==> src/rtl/tshift_pkg.sv <==
// Shared definitions for the CAN transmit shift-register controller.
// Latency: n/a (types and constants only).
// Backpressure: n/a.
// Contents: controller state encoding and the default register geometry,
// shared with the shift-register wrapper so both agree on WIDTH/CNTW.
package tshift_pkg;

  // Default number of cells in the transmit shift register (longest frame).
  localparam int TSHIFT_WIDTH = 103;
  // Bit-counter width; 2**TSHIFT_CNTW must exceed TSHIFT_WIDTH.
  localparam int TSHIFT_CNTW  = 7;

  typedef enum logic [1:0] {
    ST_IDLE  = 2'd0,
    ST_LOAD  = 2'd1,
    ST_SHIFT = 2'd2,
    ST_DONE  = 2'd3
  } tshift_state_e;

endpackage

==> src/rtl/tshift_bitcnt.sv <==
// Loadable bit counter: latches the frame length, counts shifted bits, compares to length.
// Latency: count updates on the edge after inc_i; compare outputs are combinational from state.
// Backpressure: none; inc_i is ignored once the count has reached the latched length.
// Ports:
//   clock, reset      - system clock, asynchronous active-low reset
//   load_i, len_i     - latch a new length and clear the count
//   inc_i             - count one shifted bit
//   cnt_o             - bits counted so far
//   len_zero_o        - latched length is zero
//   last_o            - the next increment reaches the latched length
module tshift_bitcnt
  import tshift_pkg::*;
#(
  parameter int CNTW = TSHIFT_CNTW
) (
  input  logic            clock,
  input  logic            reset,
  input  logic            load_i,
  input  logic [CNTW-1:0] len_i,
  input  logic            inc_i,
  output logic [CNTW-1:0] cnt_o,
  output logic            len_zero_o,
  output logic            last_o
);

  logic [CNTW-1:0] len_q, len_d;
  logic [CNTW-1:0] cnt_q, cnt_d;
  logic [CNTW-1:0] cnt_inc;

  assign cnt_inc = cnt_q + 1'b1;

  always_comb begin
    len_d = len_q;
    cnt_d = cnt_q;
    if (load_i) begin
      len_d = len_i;
      cnt_d = '0;
    end else if (inc_i && (cnt_q != len_q)) begin
      // Saturate at the latched length so the count can never wrap.
      cnt_d = cnt_inc;
    end
  end

  always_ff @(posedge clock or negedge reset) begin
    if (!reset) begin
      len_q <= '0;
      cnt_q <= '0;
    end else begin
      len_q <= len_d;
      cnt_q <= cnt_d;
    end
  end

  assign cnt_o      = cnt_q;
  assign len_zero_o = (len_q == '0);
  assign last_o     = (cnt_inc == len_q);

endmodule

==> src/rtl/tshift_ctrl.sv <==
// Sequencer for the CAN transmit shift register: preload a frame, then shift one bit per tick.
// Latency: start -> load 1 cycle; tick -> sh_enable 0 cycles (Mealy); last shift -> done 1 cycle.
// Backpressure: stuff_req holds the register for that tick; abort cancels; start ignored while busy.
// Ports:
//   clock, reset                  - system clock, asynchronous active-low reset
//   start, frame_len              - request and length (sampled only in IDLE)
//   bit_tick, stuff_req, abort    - transmit point, stuff-bit hold, cancel
//   sh_enable, sh_load            - common enable/load lines of the shift cells
//   busy, done, bits_sent         - status: not idle, completion pulse, shifted-bit count
module tshift_ctrl
  import tshift_pkg::*;
#(
  parameter int WIDTH = TSHIFT_WIDTH,
  parameter int CNTW  = TSHIFT_CNTW   // 2**CNTW must exceed WIDTH
) (
  input  logic            clock,
  input  logic            reset,
  input  logic            start,
  input  logic [CNTW-1:0] frame_len,
  input  logic            bit_tick,
  input  logic            stuff_req,
  input  logic            abort,
  output logic            sh_enable,
  output logic            sh_load,
  output logic            busy,
  output logic            done,
  output logic [CNTW-1:0] bits_sent
);

  localparam logic [CNTW-1:0] WIDTH_C = CNTW'(WIDTH);

  tshift_state_e   state_q, state_d;
  logic [CNTW-1:0] len_clamp;
  logic            cnt_load;
  logic            shift_en;
  logic            len_zero;
  logic            cnt_last;

  // Frames longer than the register are truncated to the register length.
  assign len_clamp = (frame_len > WIDTH_C) ? WIDTH_C : frame_len;

  assign cnt_load = (state_q == ST_IDLE) && start;
  // A tick shifts only when it is not a stuff bit and not being aborted.
  assign shift_en = (state_q == ST_SHIFT) && bit_tick && !stuff_req && !abort;

  tshift_bitcnt #(
    .CNTW (CNTW)
  ) u_bitcnt (
    .clock      (clock),
    .reset      (reset),
    .load_i     (cnt_load),
    .len_i      (len_clamp),
    .inc_i      (shift_en),
    .cnt_o      (bits_sent),
    .len_zero_o (len_zero),
    .last_o     (cnt_last)
  );

  always_ff @(posedge clock or negedge reset) begin
    if (!reset) begin
      state_q <= ST_IDLE;
    end else begin
      state_q <= state_d;
    end
  end

  always_comb begin
    state_d = state_q;
    case (state_q)
      ST_IDLE: begin
        if (start) state_d = ST_LOAD;
      end
      ST_LOAD: begin
        if (abort)         state_d = ST_IDLE;
        else if (len_zero) state_d = ST_DONE;
        else               state_d = ST_SHIFT;
      end
      ST_SHIFT: begin
        if (abort)                     state_d = ST_IDLE;
        else if (shift_en && cnt_last) state_d = ST_DONE;
      end
      ST_DONE: begin
        state_d = ST_IDLE;
      end
      default: state_d = ST_IDLE;
    endcase
  end

  always_comb begin
    sh_enable = 1'b0;
    sh_load   = 1'b0;
    done      = 1'b0;
    case (state_q)
      ST_LOAD: begin
        // Cells capture the preload: both lines high together.
        sh_load   = 1'b1;
        sh_enable = 1'b1;
      end
      ST_SHIFT: sh_enable = shift_en;
      // An abort arriving in the completion cycle suppresses the pulse.
      ST_DONE:  done      = !abort;
      default: ;
    endcase
  end

  assign busy = (state_q != ST_IDLE);

endmodule

==> config.mk <==
export PLATFORM = ihp-sg13g2
export DESIGN_NAME = tshift_ctrl
export DESIGN_NICKNAME = d
export VERILOG_FILES = /design/src/rtl/tshift_pkg.sv /design/src/rtl/tshift_bitcnt.sv /design/src/rtl/tshift_ctrl.sv
export SDC_FILE = /design/constraint.sdc
export NUM_CORES = 1
export LEC_CHECK = 0
export ABC_CLOCK_PERIOD_IN_PS = 2250
export BUFFER_PORTS_ARGS = -buffer_cell sg13g2_buf_2
export CORE_MARGIN = 20
export CORE_UTILIZATION = 30
export CTS_BUF_LIST = sg13g2_buf_16
export CTS_CLUSTER_SIZE = 8
export DETAILED_ROUTE_END_ITERATION = 6
export GPL_ROUTABILITY_DRIVEN = 0
export HOLD_SLACK_MARGIN = 0.08
export SKIP_LAST_GASP = 1
export SLEW_MARGIN = 0
export SYNTH_ARGS = -nofsm -noshare
export SYNTH_HDL_FRONTEND = slang
export SYNTH_SLANG_ARGS = --single-unit
==> constraint.sdc <==
create_clock -name clock -period 2.25 [get_ports clock]
set_input_delay 0.45 -clock clock [delete_from_list [all_inputs] [get_ports clock]]
set_output_delay 0.45 -clock clock [all_outputs]
set_load 0.1 [all_outputs]
==> impl_results.html <==
<table>
<tr><th>Metric</th><th>Value</th></tr>
<tr><th colspan="2">Critical path</th></tr>
<tr><td>Arrival time worst endpoint</td><td>1.18 ns</td></tr>
<tr><td>Beginning of the worst register-to-register path</td><td>u_bitcnt.cnt_o[2]$_DFFE_PN0P_</td></tr>
<tr><td>Class of the most critical setup path</td><td>in2out</td></tr>
<tr><td>Data required time at the worst endpoint</td><td>1.80 ns</td></tr>
<tr><td>Sort of element at the start of the critical path</td><td>input port</td></tr>
<tr><td>Critical Path Source</td><td>abort</td></tr>
<tr><td>Top fanout value on the critical path</td><td>4</td></tr>
<tr><td>Element type at the critical path end</td><td>output port</td></tr>
<tr><th colspan="2">Global route</th></tr>
<tr><td>Vias in the first global route</td><td>about 890</td></tr>
<tr><td>Wire length of the first global-routing pass</td><td>5.76 mm</td></tr>
<tr><td>Antenna violations before repair</td><td>0</td></tr>
<tr><td>Leftover overflow at the end of global routing</td><td>0</td></tr>
<tr><td>Global-route usage over all layers</td><td>0.0384</td></tr>
<tr><td>Largest net degree at the start of global routing</td><td>9</td></tr>
<tr><th colspan="2">Logic synthesis</th></tr>
<tr><td>Area leader, netlist</td><td>sg13g2_dfrbpq_1</td></tr>
<tr><td>Total of warnings raised by yosys</td><td>1</td></tr>
<tr><td>Yosys reg bits</td><td>16</td></tr>
<tr><td>Cell types occupying the most area after synthesis</td><td>sg13g2_dfrbpq_1, sg13g2_xnor2_1, sg13g2_nor2_1, sg13g2_xor2_1, sg13g2_o21ai_1</td></tr>
<tr><td>Number of distinct library cell variants in the gate-level netlist after synthesis</td><td>22</td></tr>
<tr><td>Avg Synthesized Cell Area</td><td>roughly 16 um^2</td></tr>
<tr><td>Sequential-to-total area share from yosys stat</td><td>0.444</td></tr>
<tr><td>Cell area after synthesis</td><td>0.00177 mm^2</td></tr>
<tr><td>Area fraction of the dominant cell type after synthesis</td><td>0.444</td></tr>
<tr><td>Mapped Cells</td><td>113</td></tr>
<tr><td>Net count of the mapped netlist</td><td>126</td></tr>
<tr><th colspan="2">Pwr</th></tr>
<tr><td>Peak supply drop</td><td>2270 uV</td></tr>
<tr><td>Static Leakage</td><td>213 nW</td></tr>
<tr><td>Total power draw</td><td>1.38 mW</td></tr>
<tr><td>Cell Pwr Density</td><td>623 mW/mm^2</td></tr>
<tr><th colspan="2">STA</th></tr>
<tr><td>Number of max-slew violations in the final report</td><td>0</td></tr>
<tr><td>Portion of the clock cycle consumed by the worst path in the final layout</td><td>0.725</td></tr>
<tr><td>Final setup violation count</td><td>0</td></tr>
<tr><td>Slew of the pin with the lowest slew margin</td><td>0.370 ns</td></tr>
<tr><td>F_max</td><td>613 MHz</td></tr>
<tr><td>Total negative slack</td><td>0 ns</td></tr>
<tr><td>Worst max-slew margin expressed relative to the limit</td><td>0.852</td></tr>
<tr><td>Pins over their fanout limit</td><td>0</td></tr>
<tr><td>Setup repair after global routing missed its margin</td><td>no</td></tr>
<tr><td>Post-route minimum period</td><td>1.63 ns</td></tr>
<tr><td>Hold violation count in the final report</td><td>0</td></tr>
<tr><td>Worst-case clock skew</td><td>0.00189 ns</td></tr>
<tr><td>Final worst slack</td><td>0.619 ns</td></tr>
<tr><th colspan="2">Cells and area</th></tr>
<tr><td>Final nets</td><td>158</td></tr>
<tr><td>Layout Cells excl Fill</td><td>143</td></tr>
<tr><td>Antenna diodes</td><td>0</td></tr>
<tr><td>Area delta synth-&gt;final</td><td>25.5%</td></tr>
<tr><td>Util after Layout</td><td>0.405</td></tr>
<tr><td>Layout cell share with drive strength beyond 1</td><td>0.210</td></tr>
<tr><td>Area of the multi-input gates</td><td>922 um^2</td></tr>
<tr><td>Register area</td><td>784 um^2</td></tr>
<tr><td>Fillers</td><td>368</td></tr>
<tr><th colspan="2">Clock tree</th></tr>
<tr><td>Post-cts repair resize count</td><td>0</td></tr>
<tr><td>Maximum level of the CTS H-tree</td><td>2</td></tr>
<tr><td>Post-CTS Setup Repair Bufs</td><td>0</td></tr>
<tr><td>Clock sinks</td><td>16</td></tr>
<tr><td>Clock-pin slew on the worst setup and hold paths</td><td>approximately 0.020 ns</td></tr>
<tr><td>Total clock buffers created by CTS</td><td>5</td></tr>
<tr><td>Clock latency on the worst-skew pair</td><td>0.13 ns</td></tr>
<tr><td>Count of hold-fix buffers inserted at cts</td><td>0</td></tr>
<tr><td>TritonCTS clock tree</td><td>built</td></tr>
<tr><td>Clk Tree Root Cell</td><td>sg13g2_buf_16</td></tr>
<tr><td>Max Buffers Root-to-Sink</td><td>2</td></tr>
<tr><th colspan="2">Detailed routing</th></tr>
<tr><td>Residual DRC count</td><td>0</td></tr>
<tr><td>Wire length after detailed routing</td><td>3.61 mm</td></tr>
<tr><td>Routed via count divided by cell count</td><td>~6.1</td></tr>
<tr><td>Count of routing violations after the opening detailed-route iteration</td><td>between 50 and 60</td></tr>
<tr><td>Average detailed-routed wire length per instance</td><td>~25 um</td></tr>
<tr><td>Number of optimization iterations in the first detailed-route pass</td><td>4</td></tr>
<tr><td>Via count</td><td>876</td></tr>
<tr><td>Antenna Nets Post-Route</td><td>0</td></tr>
<tr><th colspan="2">Die</th></tr>
<tr><td>Taps Inserted</td><td>0</td></tr>
<tr><td>Row count</td><td>19</td></tr>
<tr><td>Overall die area</td><td>0.0136 mm^2</td></tr>
<tr><td>Height of the die</td><td>117 um</td></tr>
<tr><td>Initial cell density of the core</td><td>0.322</td></tr>
<tr><td>Width of the die</td><td>117 um</td></tr>
<tr><td>Total I/O pin count</td><td>24</td></tr>
<tr><td>Core box area</td><td>0.00548 mm^2</td></tr>
<tr><th colspan="2">Placement</th></tr>
<tr><td>Dpl hpwl</td><td>~2.8 mm</td></tr>
<tr><td>Setup slack at placement</td><td>around 0.64 ns</td></tr>
<tr><td>Count of input and output buffers</td><td>23</td></tr>
<tr><td>Placed cell count</td><td>138</td></tr>
<tr><th colspan="2">Job</th></tr>
<tr><td>Maximum Capacitance Violations</td><td>0</td></tr>
<tr><th colspan="2">Worst hold path</th></tr>
<tr><td>Classification of the worst-slack hold path</td><td>reg2reg</td></tr>
<tr><td>Source of the worst hold timing path</td><td>u_bitcnt.len_q[2]$_DFFE_PN0P_</td></tr>
<tr><th colspan="2">Run status</th></tr>
<tr><td>Status</td><td>finished, final reports clean</td></tr>
</table>
## state kept, by name, summed over array words and instances, names as in the netlist
register,count
u_bitcnt.cnt_o,7
state_q,2
u_bitcnt.len_q,7
## routing by layer
layer   track usage  vias to the layer above  wire (um)
Metal1            -                      462          -
Metal4            0                        0         98
Metal5            0                        -          0
Metal2        0.100                      395       1940
Metal3       0.0587                       19       1570
## report_power, final
part	switching, mW	total [mW]	internal, mW
Clock	0.100	0.423	0.323
Combinational	0.259	0.401	0.143
Sequential	0.0668	0.557	0.491
Total	0.426	1.38	0.956
## worst max-delay path: stages
cell and delay, ns:
sg13g2_buf_2 0.07, sg13g2_nand2b_1 0.16, sg13g2_nor4_2 0.18, sg13g2_or2_1 0.12, sg13g2_buf_2 0.21
## placed cells by master (no fill, tap or decap), drive strengths merged, types with 4 or more instances in the layout
cell type  instances
o21ai              9
inv               10
nor2              14
buf               31
xnor2             12
or2                4
nor3               8
nand2b             4
xor2               6
dfrbpq            16
a21oi              4
nand3              7
mux2               4
## cell usage after synthesis
library cell	number
sg13g2_dfrbpq_1	16
sg13g2_nor2_1	14
sg13g2_xnor2_1	12
sg13g2_inv_1	10
sg13g2_o21ai_1	9
sg13g2_nor3_1	8
sg13g2_nand3_1	7
sg13g2_xor2_1	6
sg13g2_a21oi_1	4
sg13g2_mux2_1	4
sg13g2_nand2b_1	4
sg13g2_or2_1	4
sg13g2_nand4_1	3
sg13g2_and2_1	2
sg13g2_nand2_1	2
sg13g2_nor4_1	2
sg13g2_a21o_1	1
sg13g2_buf_1	1
sg13g2_nand2_2	1
sg13g2_nand3b_1	1
sg13g2_nor4_2	1
sg13g2_or4_1	1
## metrics by stage
stage               hold WS [ns]  instance area, um^2
floorplan                  0.286                 1770
global placement           0.310                 1990
detailed placement         0.308                 1990
CTS                        0.314                 2220
global route               0.342                 2220
finish                     0.314                 2220
## worst paths after layout
kind,to,slack (ns),depth (start not counted)
max,sh_enable,0.62,5
min,u_bitcnt.len_q[2]$_DFFE_PN0P_,0.31,2
max reg2reg,u_bitcnt.cnt_o[3]$_DFFE_PN0P_,0.84,6
min reg2reg,u_bitcnt.len_q[2]$_DFFE_PN0P_,0.31,2
max in group asynchronous,u_bitcnt.len_q[3]$_DFFE_PN0P_,1.27,3
min in group asynchronous,u_bitcnt.len_q[5]$_DFFE_PN0P_,0.58,1
## cell families after synthesis
group,count (synthesis),synth area share
AO/OA/AOI/OAI,14,0.0739
AND/OR/NAND/NOR,50,0.259
multiplexers,4,0.0411
flip-flops,16,0.444
XOR/XNOR,18,0.148
buffers and inverters,11,0.0349
## final cells by class
cell class,instances,share of cell area
clock buffer,5,0.102
inverter,10,0.0245
multi-input combinational,86,0.416
sequential,16,0.354
timing repair buffer,26,0.104
Note: power is estimated with default switching activity, not from simulation.
